### src/rtl/mpu_sample_sequencer.sv
// MPU6050 wake-up write, then a periodic 6-byte accel burst read assembled into signed ax/ay/az.
// Sample is published 1 cycle after xfer_done; requests hold until req_ready, and ticks that arrive while busy are dropped.
module mpu_sample_sequencer #(
  parameter int CLK_FREQ_HZ    = 50_000_000,
  parameter int SAMPLE_RATE_HZ = 50,
  parameter int TIMEOUT_CYCLES = 100_000
) (
  input  logic               clk,
  input  logic               rst,
  output logic               req_valid,
  input  logic               req_ready,
  output logic               req_write,
  output logic [7:0]         req_reg,
  output logic [7:0]         req_wdata,
  output logic [2:0]         req_len,
  input  logic               rx_valid,
  input  logic [7:0]         rx_data,
  input  logic               xfer_done,
  input  logic               xfer_err,
  output logic               xfer_abort,
  output logic signed [15:0] ax,
  output logic signed [15:0] ay,
  output logic signed [15:0] az,
  output logic               data_valid,
  output logic               init_done,
  output logic               sample_missed,
  output logic [7:0]         err_count
);
  localparam int PERIOD = CLK_FREQ_HZ / SAMPLE_RATE_HZ;
  localparam int TW     = $clog2(PERIOD);
  localparam int OW     = $clog2(TIMEOUT_CYCLES + 1);
  localparam logic [TW-1:0] TICK_LAST = TW'(PERIOD - 1);
  localparam logic [OW-1:0] TO_LAST   = OW'(TIMEOUT_CYCLES - 1);

  typedef enum logic [2:0] {
    S_INIT_REQ, S_INIT_WAIT, S_INIT_HOLD, S_IDLE, S_RD_REQ, S_RD_COLLECT, S_PUBLISH
  } state_t;

  state_t             r_state;
  logic [TW-1:0]      r_tick_cnt;
  logic [OW-1:0]      r_to_cnt;
  logic [2:0]         r_idx;
  logic [7:0]         r_shadow [0:5];
  logic               r_req_valid;
  logic               r_req_write;
  logic [7:0]         r_req_reg;
  logic [7:0]         r_req_wdata;
  logic [2:0]         r_req_len;
  logic               r_xfer_abort;
  logic signed [15:0] r_ax, r_ay, r_az;
  logic               r_data_valid;
  logic               r_init_done;
  logic               r_sample_missed;
  logic [7:0]         r_err_count;

  logic       w_tick;
  logic       w_timeout;
  logic       w_busy;
  logic [2:0] w_byte_cnt;
  logic [7:0] w_azl;
  logic [7:0] w_err_sat;

  assign w_tick     = (r_tick_cnt == TICK_LAST);
  assign w_timeout  = (r_to_cnt == TO_LAST);
  assign w_busy     = (r_state == S_RD_REQ) || (r_state == S_RD_COLLECT) || (r_state == S_PUBLISH);
  assign w_byte_cnt = r_idx + {2'b00, rx_valid};
  // The final byte may land in the same cycle as xfer_done.
  assign w_azl      = (rx_valid && r_idx == 3'd5) ? rx_data : r_shadow[5];
  assign w_err_sat  = (r_err_count == 8'hFF) ? r_err_count : r_err_count + 8'd1;

  always_ff @(posedge clk) begin
    if (rst) begin
      r_state         <= S_INIT_REQ;
      r_tick_cnt      <= '0;
      r_to_cnt        <= '0;
      r_idx           <= '0;
      for (int i = 0; i < 6; i++) r_shadow[i] <= '0;
      r_req_valid     <= 1'b0;
      r_req_write     <= 1'b0;
      r_req_reg       <= '0;
      r_req_wdata     <= '0;
      r_req_len       <= '0;
      r_xfer_abort    <= 1'b0;
      r_ax            <= '0;
      r_ay            <= '0;
      r_az            <= '0;
      r_data_valid    <= 1'b0;
      r_init_done     <= 1'b0;
      r_sample_missed <= 1'b0;
      r_err_count     <= '0;
    end else begin
      r_xfer_abort    <= 1'b0;
      r_data_valid    <= 1'b0;
      r_sample_missed <= 1'b0;
      r_tick_cnt      <= w_tick ? '0 : r_tick_cnt + 1'b1;
      if (w_tick && r_init_done && w_busy) r_sample_missed <= 1'b1;

      case (r_state)
        S_INIT_REQ: begin
          if (!r_req_valid) begin
            r_req_valid <= 1'b1;
            r_req_write <= 1'b1;
            r_req_reg   <= 8'h6B;
            r_req_wdata <= 8'h00;
          end else if (req_ready) begin
            r_req_valid <= 1'b0;
            r_to_cnt    <= OW'(1);
            r_state     <= S_INIT_WAIT;
          end
        end
        S_INIT_WAIT: begin
          if (xfer_done) begin
            if (!xfer_err) begin
              r_init_done <= 1'b1;
              r_state     <= S_IDLE;
            end else begin
              r_err_count <= w_err_sat;
              r_state     <= S_INIT_HOLD;
            end
          end else if (w_timeout) begin
            r_xfer_abort <= 1'b1;
            r_err_count  <= w_err_sat;
            r_state      <= S_INIT_HOLD;
          end else begin
            r_to_cnt <= r_to_cnt + 1'b1;
          end
        end
        S_INIT_HOLD: begin
          if (w_tick) begin
            r_req_valid <= 1'b1;
            r_req_write <= 1'b1;
            r_req_reg   <= 8'h6B;
            r_req_wdata <= 8'h00;
            r_state     <= S_INIT_REQ;
          end
        end
        S_IDLE: begin
          if (w_tick) begin
            r_req_valid <= 1'b1;
            r_req_write <= 1'b0;
            r_req_reg   <= 8'h3B;
            r_req_len   <= 3'd6;
            r_state     <= S_RD_REQ;
          end
        end
        S_RD_REQ: begin
          if (req_ready) begin
            r_req_valid <= 1'b0;
            r_idx       <= '0;
            r_to_cnt    <= OW'(1);
            r_state     <= S_RD_COLLECT;
          end
        end
        S_RD_COLLECT: begin
          if (rx_valid && r_idx < 3'd6) r_shadow[r_idx] <= rx_data;
          if (rx_valid && r_idx != 3'd7) r_idx <= r_idx + 3'd1;
          if (rx_valid && r_idx == 3'd6) begin
            r_err_count <= w_err_sat;
            r_state     <= S_IDLE;
          end else if (xfer_done) begin
            if (!xfer_err && w_byte_cnt == 3'd6) begin
              r_ax         <= {r_shadow[0], r_shadow[1]};
              r_ay         <= {r_shadow[2], r_shadow[3]};
              r_az         <= {r_shadow[4], w_azl};
              r_data_valid <= 1'b1;
              r_state      <= S_PUBLISH;
            end else begin
              r_err_count <= w_err_sat;
              r_state     <= S_IDLE;
            end
          end else if (w_timeout) begin
            r_xfer_abort <= 1'b1;
            r_err_count  <= w_err_sat;
            r_state      <= S_IDLE;
          end else begin
            r_to_cnt <= r_to_cnt + 1'b1;
          end
        end
        S_PUBLISH: r_state <= S_IDLE;
        default:   r_state <= S_INIT_REQ;
      endcase
    end
  end

  assign req_valid     = r_req_valid;
  assign req_write     = r_req_write;
  assign req_reg       = r_req_reg;
  assign req_wdata     = r_req_wdata;
  assign req_len       = r_req_len;
  assign xfer_abort    = r_xfer_abort;
  assign ax            = r_ax;
  assign ay            = r_ay;
  assign az            = r_az;
  assign data_valid    = r_data_valid;
  assign init_done     = r_init_done;
  assign sample_missed = r_sample_missed;
  assign err_count     = r_err_count;
endmodule

### config.mk
export PLATFORM = asap7
export DESIGN_NAME = mpu_sample_sequencer
export DESIGN_NICKNAME = d
export VERILOG_FILES = /design/src/rtl/mpu_sample_sequencer.sv
export SDC_FILE = /design/constraint.sdc
export NUM_CORES = 1
export LEC_CHECK = 0
export BUFFER_PORTS_ARGS = -buffer_cell BUFx2_ASAP7_75t_R
export CAP_MARGIN = 20
export CORE_MARGIN = 1
export CORE_UTILIZATION = 53
export CORNER = BC
export CTS_CLUSTER_DIAMETER = 5
export DETAILED_ROUTE_END_ITERATION = 8
export PLACE_DENSITY = 0.78
export SLEW_MARGIN = 0
export SYNTH_ARGS = -nofsm -noshare
export SYNTH_HDL_FRONTEND = slang
export SYNTH_SLANG_ARGS = --single-unit
### constraint.sdc
# times in ps, capacitances in fF
create_clock -name clk -period 210 [get_ports clk]
set_input_delay 10.5 -clock clk [delete_from_list [all_inputs] [get_ports clk]]
set_output_delay 10.5 -clock clk [all_outputs]
set_load 2 [all_outputs]
### asap7_excerpts/config.mk
# Excerpt of asap7/config.mk
# A value set with ?= is a default, which the design's own settings replace.
export DONT_USE_CELLS          = *x1p*_ASAP7* *xp*_ASAP7*
export DONT_USE_CELLS          += SDF* ICG*
export IO_PLACER_H             ?= M4
export IO_PLACER_V             ?= M5
export MIN_ROUTING_LAYER       ?= M2
export MIN_CLK_ROUTING_LAYER   ?= M4
export MAX_ROUTING_LAYER       ?= M7
### asap7_excerpts/tech.lef
# Excerpt of asap7/lef/asap7_tech_1x_201209.lef
LAYER M1
  TYPE ROUTING ;
  DIRECTION VERTICAL ;
  PITCH 0.036 ;
  WIDTH 0.018 ;
END M1
LAYER M2
  TYPE ROUTING ;
  DIRECTION HORIZONTAL ;
  WIDTH 0.018 ;
  PITCH 0.045 0.036 ;
END M2
LAYER M3
  TYPE ROUTING ;
  DIRECTION VERTICAL ;
  PITCH 0.036 ;
  WIDTH 0.018 ;
END M3
LAYER M4
  TYPE ROUTING ;
  DIRECTION HORIZONTAL ;
  PITCH 0.048 ;
  WIDTH 0.024 ;
END M4
LAYER M5
  TYPE ROUTING ;
  DIRECTION VERTICAL ;
  PITCH 0.048 ;
  WIDTH 0.024 ;
END M5
LAYER M6
  TYPE ROUTING ;
  DIRECTION HORIZONTAL ;
  PITCH 0.064 ;
  WIDTH 0.032 ;
END M6
LAYER M7
  TYPE ROUTING ;
  DIRECTION VERTICAL ;
  PITCH 0.064 ;
  WIDTH 0.032 ;
  TYPE ROUTING ;
  DIRECTION VERTICAL ;
END M7
# Excerpt of asap7/lef/asap7sc7p5t_28_R_1x_220121a.lef
SITE asap7sc7p5t
  CLASS CORE ;
  SIZE 0.054 BY 0.270 ;
END asap7sc7p5t
### asap7_excerpts/setRC.tcl
# Excerpt of asap7/setRC.tcl
# Resistance in kohm and capacitance in fF, per um of wire. Final timing uses extracted values instead.
set_layer_rc -layer M2 -resistance 4.62311E-02 -capacitance 1.84542E-01
set_layer_rc -layer M3 -resistance 3.63251E-02 -capacitance 1.53955E-01
set_layer_rc -layer M4 -resistance 2.03083E-02 -capacitance 1.89434E-01
set_layer_rc -layer M5 -resistance 1.93005E-02 -capacitance 1.71593E-01
set_layer_rc -layer M6 -resistance 1.18619E-02 -capacitance 1.76146E-01
set_layer_rc -layer M7 -resistance 1.25311E-02 -capacitance 1.47030E-01
set_wire_rc -signal -resistance 3.23151E-02 -capacitance 1.73323E-01
set_wire_rc -clock -resistance 5.13971E-02 -capacitance 1.44549E-01
### asap7_excerpts/cells.lib
/* Parts of the Liberty data used for synthesis and timing (excerpt, values as in the source).
   Cells: for some kinds of gate, the type with the most total area after synthesis (run 1). Some
   cells of the worst setup path after synthesis (run 1) are included. Some of that path's arcs have
   their delay table, in full. All files have the units and conditions of the first. Other cells,
   attributes and tables are omitted. */
/* asap7/lib/NLDM/asap7sc7p5t_INVBUF_RVT_FF_nldm_220122.lib.gz */
library (asap7sc7p5t_INVBUF_RVT_FF_nldm_211120) {
  delay_model : table_lookup;
  capacitive_load_unit (1,ff);
  leakage_power_unit : "1pW";
  time_unit : "1ps";
  voltage_unit : "1V";
  nom_temperature : 0;
  nom_voltage : 0.77;
  operating_conditions (PVT_0P77V_0C) {
    process : 1;
    temperature : 0;
    voltage : 0.77;
  }
  cell (BUFx2_ASAP7_75t_R) {
    area : 0.0729;
    leakage_power () {
      value : 86.9786;
    }
    pin (Y) {
      direction : output;
      function : "A";
    }
    pin (A) {
      direction : input;
      capacitance : 0.577042;
      rise_capacitance : 0.577042;
      fall_capacitance : 0.576706;
    }
  }
  cell (INVx1_ASAP7_75t_R) {
    area : 0.04374;
    leakage_power () {
      value : 32.6162;
    }
    pin (Y) {
      direction : output;
      function : "!A";
    }
    pin (A) {
      direction : input;
      capacitance : 0.683716;
      rise_capacitance : 0.683678;
      fall_capacitance : 0.683716;
    }
  }
}
/* asap7/lib/NLDM/asap7sc7p5t_OA_RVT_FF_nldm_211120.lib.gz */
library (asap7sc7p5t_OA_RVT_FF_nldm_211120) {
  lu_table_template (delay_template_7x7_x1) {
    variable_1 : input_net_transition;
    variable_2 : total_output_net_capacitance;
  }
  cell (OAI21x1_ASAP7_75t_R) {
    area : 0.11664;
    leakage_power () {
      value : 91.5746;
    }
    pin (Y) {
      direction : output;
      function : "(!A1 * !A2) + (!B)";
      timing () {
        related_pin : "A2";
        timing_sense : negative_unate;
        timing_type : combinational;
        cell_rise (delay_template_7x7_x1) {
          index_1 ("5, 10, 20, 40, 80, 160, 320");
          index_2 ("0.72, 1.44, 2.88, 5.76, 11.52, 23.04, 46.08");
          values ( \
            "7.62249, 9.5004, 13.1941, 20.5259, 35.1274, 64.3086, 122.646", \
            "8.79694, 10.7015, 14.4116, 21.754, 36.3768, 65.5727, 123.861", \
            "10.6223, 12.7978, 16.8088, 24.1873, 38.8103, 68.0325, 126.366", \
            "13.2696, 15.9262, 20.5735, 28.794, 43.4584, 72.717, 131.206", \
            "17.2274, 20.5181, 26.2519, 36.0986, 52.9224, 82.4706, 140.835", \
            "23.354, 27.4966, 34.5892, 46.7621, 66.4664, 100.974, 160.968", \
            "32.9131, 38.2257, 47.4283, 62.7154, 87.3468, 128.026, 197.173" \
          );
        }
      }
    }
    pin (A1) {
      direction : input;
      capacitance : 1.23921;
      rise_capacitance : 1.23921;
      fall_capacitance : 1.22492;
    }
    pin (A2) {
      direction : input;
      capacitance : 1.07892;
      rise_capacitance : 1.07761;
      fall_capacitance : 1.07892;
    }
    pin (B) {
      direction : input;
      capacitance : 1.37889;
      rise_capacitance : 1.37827;
      fall_capacitance : 1.37889;
    }
  }
}
/* asap7/lib/NLDM/asap7sc7p5t_SIMPLE_RVT_FF_nldm_211120.lib.gz */
library (asap7sc7p5t_SIMPLE_RVT_FF_nldm_250407) {
  lu_table_template (delay_template_7x7) {
    variable_1 : input_net_transition;
    variable_2 : total_output_net_capacitance;
  }
  cell (NAND2x1_ASAP7_75t_R) {
    area : 0.08748;
    cell_leakage_power : 73.0228;
    leakage_power () {
      value : 73.0228;
    }
    pin (Y) {
      direction : output;
      function : "(!A) + (!B)";
    }
    pin (A) {
      direction : input;
      capacitance : 1.07898;
      rise_capacitance : 1.07898;
      fall_capacitance : 1.04531;
    }
    pin (B) {
      direction : input;
      capacitance : 1.08055;
      rise_capacitance : 1.07894;
      fall_capacitance : 1.08055;
    }
  }
  cell (OR5x1_ASAP7_75t_R) {
    area : 0.11664;
    pin (Y) {
      direction : output;
      function : "(A) + (B) + (C) + (D) + (E)";
      timing () {
        related_pin : "A";
        timing_sense : positive_unate;
        timing_type : combinational;
        cell_fall (delay_template_7x7) {
          index_1 ("5, 10, 20, 40, 80, 160, 320");
          index_2 ("0.72, 1.44, 2.88, 5.76, 11.52, 23.04, 46.08");
          values ( \
            "24.8194, 27.9999, 33.1568, 41.6579, 56.3827, 83.6684, 137.092", \
            "25.8202, 29.002, 34.1527, 42.6577, 57.3906, 84.6676, 138.089", \
            "28.3299, 31.511, 36.6507, 45.1517, 59.8698, 87.1713, 140.596", \
            "33.325, 36.5633, 41.723, 50.2192, 64.9971, 92.2677, 145.692", \
            "40.8286, 43.9722, 49.1674, 57.8134, 72.8704, 100.342, 153.745", \
            "52.126, 55.4229, 60.6812, 69.2225, 84.1494, 111.89, 165.642", \
            "69.5679, 73.1669, 78.7508, 87.554, 102.501, 129.991, 183.79" \
          );
        }
      }
    }
    pin (A) {
      direction : input;
      capacitance : 0.56734;
      rise_capacitance : 0.56734;
      fall_capacitance : 0.565436;
    }
    pin (B) {
      direction : input;
      capacitance : 0.522478;
      rise_capacitance : 0.511084;
      fall_capacitance : 0.522478;
    }
    pin (C) {
      direction : input;
      capacitance : 0.520474;
      rise_capacitance : 0.508527;
      fall_capacitance : 0.520474;
    }
    pin (D) {
      direction : input;
      capacitance : 0.52088;
      rise_capacitance : 0.508005;
      fall_capacitance : 0.52088;
    }
    pin (E) {
      direction : input;
      capacitance : 0.561649;
      rise_capacitance : 0.547954;
      fall_capacitance : 0.561649;
    }
  }
}
/* asap7/lib/NLDM/asap7sc7p5t_SEQ_RVT_FF_nldm_220123.lib */
library (asap7sc7p5t_SEQ_RVT_FF_nldm_220123) {
  cell (DFFHQNx1_ASAP7_75t_R) {
    area : 0.2916;
    leakage_power () {
      value : 150.698;
    }
    pin (QN) {
      direction : output;
      function : "IQN";
    }
    pin (CLK) {
      direction : input;
      capacitance : 0.52201;
      rise_capacitance : 0.517449;
      fall_capacitance : 0.52201;
    }
    pin (D) {
      direction : input;
      capacitance : 0.62135;
      rise_capacitance : 0.62135;
      fall_capacitance : 0.619256;
    }
    ff (IQN,IQNN) {
      clocked_on : "CLK";
      next_state : "!D";
    }
  }
}
* Cells and area after synthesis (run 1), for the excerpt's cell types
Cells by type:
- DFFHQNx1 | count 156, area 45.490 sq um
- OAI21x1 | count 60, area 6.998 sq um
- NAND2x1 | count 66, area 5.774 sq um
- BUFx2 | count 62, area 4.520 sq um
- INVx1 | count 97, area 4.243 sq um
- OR5x1 | count 8, area 0.933 sq um
- other types (32) | count 313, area 33.563 sq um
- total | count 762, area 101.521 sq um

* Worst setup path after synthesis (run 1), arc by arc
Ideal clock, no wire load.
Start of the path: kind register to register, clock arrival at the launching flip-flop 0.0 ps
Arc by arc:
- DFFHQNx1 | arc CLK->QN, transitions rise->fall, input slew 0.0 ps, load 3.99 fF, arc delay 43.5 ps
- OR5x1 | arc A->Y, transitions fall->fall, input slew 30.0 ps, load 0.69 fF, arc delay 30.7 ps
- BUFx3 | arc A->Y, transitions fall->fall, input slew 11.3 ps, load 5.11 fF, arc delay 17.9 ps
- OR4x2 | arc C->Y, transitions fall->fall, input slew 11.8 ps, load 3.46 fF, arc delay 36.7 ps
- OR5x2 | arc E->Y, transitions fall->fall, input slew 17.6 ps, load 5.08 fF, arc delay 48.7 ps
- OR2x6 | arc B->Y, transitions fall->fall, input slew 23.9 ps, load 3.32 fF, arc delay 23.0 ps
- OAI21x1 | arc A2->Y, transitions fall->rise, input slew 8.9 ps, load 0.44 fF, arc delay 7.8 ps
- OA211x2 | arc B->Y, transitions rise->rise, input slew 14.6 ps, load 0.62 fF, arc delay 20.3 ps
End of the path: data arrival time 228.5 ps, data required time 194.8 ps, slack -33.7 ps

==> summary.txt, run 1 <==
Synthesis
  – Most frequent cells after synthesis: DFFHQNx1 (156), INVx1 (97), NAND2x1 (66), BUFx2 (62), OAI21x1 (60)
  – Yosys top cell area share: 44.8%
  – Synth area leaders: DFFHQNx1 (45%), OAI21x1 (6.9%), OA211x2 (6.4%)
  – Post-synth cell types: 38
  – Yosys top cell by area: DFFHQNx1
  – Sequential-to-total area share from yosys stat: 44.8%
  – Synthesized flop and latch total: 156
  – Dominant synthesized flop cell: DFFHQNx1
  – Cells after Synth: 762
  – Most common cell in the netlist: DFFHQNx1
  – Avg Inst Size Synth: 0.133 um2
  – Synth warn: 1
  – Netlist Area Pre-Place: 102 um2
  – Asr flop ratio synth: 0%

Routing
  – ANT nets after route: 0
  – WL M4: 177 um
  – DR iter-0 viols: 130
  – Via count: 7253
  – WL final: 2010 um
  – Post-route M2 wirelength: 741 um
  – Drt drc: 0
  – Vias/cell: 6.88
  – First-pass DRT Iterations: 3
  – Routed length per placed instance: 1.91 um
  – M3 wire length: 1020 um

Min path
  – Worst Hold End: az[7]
  – Hold-critical path depth: 6
  – Min-delay worst type: input port to flop
  – Hold Crit Start: rx_data[7]

Worst setup path
  – R2R setup slack: -8 ps
  – CP required: 269 ps
  – Worst setup SP type: flop
  – Critical Path AT: 277 ps
  – FF-to-FF End: ax[12]
  – CP endpoint kind: flop
  – Reg2Reg Depth: 7
  – Worst flop-to-flop path startpoint: r_state[0]
  – Critical path type: flop to flop
  – Critical-path maximum fanout: 14

STA
  – Worst slew margin: 73.2%
  – Slew Limit Fails: 0
  – Fmax: 4.59 GHz
  – Hold slack final: 7.22 ps
  – Final setup vio count: 80
  – Fin crit period: 218 ps
  – Setup TNS: -324 ps
  – Setup Skew: 7.85 ps
  – RSZ-0062 raised after global routing: true
  – Min setup slack post-route: -8.04 ps
  – Hold Fails Final Rpt: 0
  – Period utilization: 104%
  – Least-Margin Pin Slew: 85.6 ps

Run status
  – Failing checks: negative setup slack
  – Outcome: finished, violations left

Clock tree
  – Num CTS Buffers: 17
  – # clock sinks: 156
  – CTS tree: built
  – Max clock buf depth: 2
  – H-Tree Depth: 4
  – Clk slew on worst S/H paths: 13 ps
  – Root buf cell: BUFx4
  – Clock Latency Late Sink: 66 ps

Placed design
  – Dpl cells: 970
  – IO Port Bufs: 83
  – Final HPWL DP: 1400 um
  – DP Worst Slack: -8.67 ps
  – Gpl congestion: 0.579
  – Placed inst area: 114 um2

Global routing
  – Vias in the first global route: 6863
  – Largest net degree at the start of global routing: 41
  – Aggregate global-route resource usage: 9.81%
  – Grt ovf: 0
  – Global-route wire length before repair: 3210 um

Cells and area
  – Number of flip-flops under the largest register name: 48
  – Final Net Count: 955
  – Fin util: 67.9%
  – Fillers: 883
  – Layout cell share with drive strength beyond 1: 43.8%
  – Multi-input gate area: 47.2 um2
  – Area occupied by registers: 45.5 um2
  – ANT cells: 0
  – Final Instance Count excl. Fillers: 1054
  – Largest reg by FF count: r_shadow
  – Design area: 126 um2
  – Layout area overhead: 24.3%
  – Top Registers: r_shadow (48), r_tick_cnt (20), r_to_cnt (17)

Pwr
  – Power per Cell Area: 22500 nW/um2
  – Final Power: 2.84 mW
  – LEAKAGE: 92.7 nW
  – VDD IR max: 8.18 mV

Floorplan
  – Die area: 251 um2
  – Die Y: 15.8 um
  – Core box area: 186 um2
  – Top Ports: 95
  – Starting density of the core: 54.6%
  – Site Rows: 50
  – Die Width: 15.8 um

Flow run
  – Max cap viols: 0
## cell type report
| cell class | count | area share, % |
|---|---|---|
| timing repair buffer | 216 | 14.9 |
| sequential | 156 | 36.1 |
| tap | 100 | 2.31 |
| clock buffer | 26 | 4.80 |
| inverter | 98 | 3.50 |
| tie | 11 | 0.381 |
| clock inverter | 6 | 0.636 |
| multi-input combinational | 441 | 37.4 |
## layout by cell type, fill, tap and decap left out, drive strengths merged
cell,count
OAI21,60
OR2,14
AOI211,12
XNOR2,6
OA31,1
NOR2,11
NOR3,1
OAI22,1
OA21,48
AND5,11
OR5,9
CKINVDC,1
OA211,56
AND4,9
XOR2,6
NAND2,66
INV,103
AOI21,8
OR4,19
OR3,33
BUF,242
AO21,15
DFFHQN,156
AO221,1
AO211,2
TIELO,11
AND3,32
AO32,1
AO31,1
AND2,18
## worst max path at each step
stage          cells after the start          start  slack (ps)              to
2_1_floorplan                      7  r_tick_cnt[0]         -28  r_tick_cnt[18]
3_3_place_gp                       7    r_to_cnt[0]          -7    err_count[2]
3_5_place_dp                       8    r_to_cnt[0]          -9     r_to_cnt[9]
4_1_cts                            6  r_tick_cnt[0]          -3  r_tick_cnt[17]
5_1_grt                            7     r_state[0]         -10          ax[13]
6_report                           7     r_state[0]          -8          ax[12]
## critical path, cell delays in order, from the launching register on
cell	delay (ps)
DFFHQNx2	55
BUFx6f	20
OR5x1	32
AOI21x1	24
BUFx6f	23
BUFx12f	19
NAND2x1	6
OA211x2	25
## routing by layer
layer	vias up	part of all wire, %	GRT usage, %
M1	2942	-	-
M2	3825	37	21.3
M3	405	51	20.6
M4	81	8.8	2.77
M5	0	3.5	3.04
M6	0	0	0
M7	-	0	0
## where the power goes
| group | internal, mW | switching (mW) |
|---|---|---|
| Clock | 0.843 | 0.469 |
| Combinational | 0.171 | 0.184 |
| Sequential | 1.16 | 0.0178 |
## kinds of logic after synthesis
kind of cell	synth area share, %
simple gates	20.6
compound gates	23.5
buf+inv	9.13
flops	44.8
xor+xnor	1.91
other cells	0.0431
## what timing repair did
action | in CTS | in global routing
setup endpoints to repair | 35 | 112
hold buffers | 32 | 3
setup buffers | 4 | 6
gates resized for setup | 5 | 14
pin swaps | 7 | 17
hold endpoints to repair | 65 | 3
cloned | 2 | 5
(Power assumes the default switching activity.)
==> run 2, diff against run 1 <==
REMOVE_ABC_BUFFERS = 1   (was unset)
==> summary.txt, run 2 (synthesis gave the netlist of run 1 again) <==
Run status
  – Outcome: finished, violations left
  – Failing checks: negative setup slack

Routing
  – WL final: 1990 um
  – Drt drc: 0
  – DR iter-0 viols: 199
  – Vias/cell: 7.04
  – Via count: 7438
  – ANT nets after route: 0
  – Routed length per placed instance: 1.88 um
  – First-pass DRT Iterations: 4

STA
  – Setup Skew: 4.63 ps
  – Fmax: 4.64 GHz
  – Hold Fails Final Rpt: 0
  – Slew Limit Fails: 0
  – Hold slack final: 2.44 ps
  – Least-Margin Pin Slew: 109 ps
  – Final setup vio count: 11
  – Fin crit period: 216 ps
  – Setup TNS: -32.3 ps
  – Min setup slack post-route: -5.54 ps
  – Worst slew margin: 66.1%
  – RSZ-0062 raised after global routing: true
  – Period utilization: 103%

Cells and area
  – Layout area overhead: 24.4%
  – Largest reg by FF count: r_shadow
  – Layout cell share with drive strength beyond 1: 43.3%
  – Final Net Count: 957
  – Most common cell after layout, fill and taps aside: DFFHQNx1
  – Top Registers: r_shadow (48), r_tick_cnt (20), r_to_cnt (17)
  – Final Instance Count excl. Fillers: 1056
  – Number of flip-flops under the largest register name: 48
  – Commonest non-fill, non-tap cells in the layout: DFFHQNx1 (154), BUFx2 (117), INVx1 (96), BUFx3 (80), NAND2x1 (66)
  – Fin util: 67.9%
  – ANT cells: 0

Worst setup path
  – Worst setup SP type: flop
  – Critical Path AT: 268 ps
  – R2R setup slack: -6 ps
  – Critical-path maximum fanout: 6
  – CP required: 263 ps
  – Critical path type: flop to flop
  – CP endpoint kind: flop

Clock tree
  – CTS tree: built
  – H-Tree Depth: 4
  – Max clock buf depth: 2
  – Root buf cell: BUFx4
  – Num CTS Buffers: 17
  – # clock sinks: 156
  – Clk slew on worst S/H paths: 12 ps
  – Clock Latency Late Sink: 63 ps

Pwr
  – VDD IR max: 9.94 mV
  – Power Internal: 2.04 mW
  – Sequential share of power: 43.1%
  – Power per Cell Area: 21600 nW/um2
  – LEAKAGE: 92.5 nW
  – Sw Pwr: 687 uW
  – Final Power: 2.72 mW
  – Clock power share: 44.6%
  – Comb power frac: 12.4%
  – Switching share of power: 25.2%

Global routing
  – Vias in the first global route: 6875
  – Largest net degree at the start of global routing: 34
  – Global-route wire length before repair: 3100 um
  – Grt ovf: 0
  – Aggregate global-route resource usage: 9.45%

Min path
  – Min-delay worst type: input port to flop

Placed design
  – Final HPWL DP: 1360 um
  – Gpl congestion: 0.566
  – Dpl cells: 965
  – IO Port Bufs: 83

Flow run
  – Max cap viols: 0

Floorplan
  – Site Rows: 50
  – Die area: 251 um2
  – Core box area: 186 um2
  – Die Y: 15.8 um
  – Top Ports: 95
  – Die Width: 15.8 um
  – Starting density of the core: 54.6%
run 2: cell types whose count changed in the layout (fill, tap and decap cells not counted), moves of 4 or more:
| cell | previous run | this run |
|---|---|---|
| BUFx2 | 124 | 117 |
| BUFx3 | 73 | 80 |
| INVx1 | 92 | 96 |
| BUFx6f | 16 | 12 |
| INVx5 | 5 | 1 |
| INVx2 | 5 | 1 |
run 2: path summary, 6_finish.rpt:
check             start            to  depth (start not counted)
min reg2reg  req_reg[5]    req_reg[5]                          1
min           req_ready    r_state[2]                          5
max          r_state[1]  err_count[5]                          7
max reg2reg  r_state[1]  err_count[5]                          7
run 2: per-stage QoR:
step,instance area (um2),setup WS (ps)
finish,126,-5.54
global route,126,-9.54
CTS,123,-5.21
detailed placement,113,-13.3
global placement,113,-9.65
floorplan,97.0,-247
run 2: power groups by stage:
stage	clock network (mW)	registers (mW)	logic (mW)
5_1_grt	1.25	1.17	0.348
3_3_place_gp	0	1.21	0.297
2_1_floorplan	0	1.22	0.173
6_report	1.21	1.17	0.337
4_1_cts	1.22	1.17	0.325
3_5_place_dp	0	1.21	0.300
run 2: cell type report:
| class | instances | area, um2 |
|---|---|---|
| Multi-Input combinational cell | 441 | 47.3 |
| Clock inverter | 10 | 1.66 |
| Clock buffer | 22 | 5.03 |
| Sequential cell | 156 | 45.5 |
| Timing Repair Buffer | 218 | 19.1 |
| Tie cell | 11 | 0.481 |
| Tap cell | 100 | 2.92 |
| Fill cell | 858 | 59.6 |
| Inverter | 98 | 4.33 |
run 2: what timing repair did:
item / CTS / global route
hold endpoints to repair: 61 / 1
hold buffers: 33 / 1
pin swaps: 9 / 27
cloned: 1 / 5
gates resized for setup: 4 / 17
endpoints found under the setup margin: 33 / 64
setup buffers: 6 / 13
run 2: routing by layer:
| layer | vias to the layer above | global-route usage [%] | wire length [um] |
|---|---|---|---|
| M2 | 4047 | 19.6 | 722 |
| M4 | 83 | 2.91 | 151 |
| M3 | 362 | 20.5 | 1050 |
| M1 | 2946 | - | - |
| M6 | 0 | 0 | 0 |
| M5 | 0 | 2.89 | 62 |
| M7 | - | 0 | 0 |
run 2: critical path, stage by stage (launching register included):
cell	delay [ps]
DFFHQNx2	51
INVx3	10
OR5x1	39
AOI21x1	26
BUFx3	19
AO211x2	23
OR3x1	16
OA211x2	19
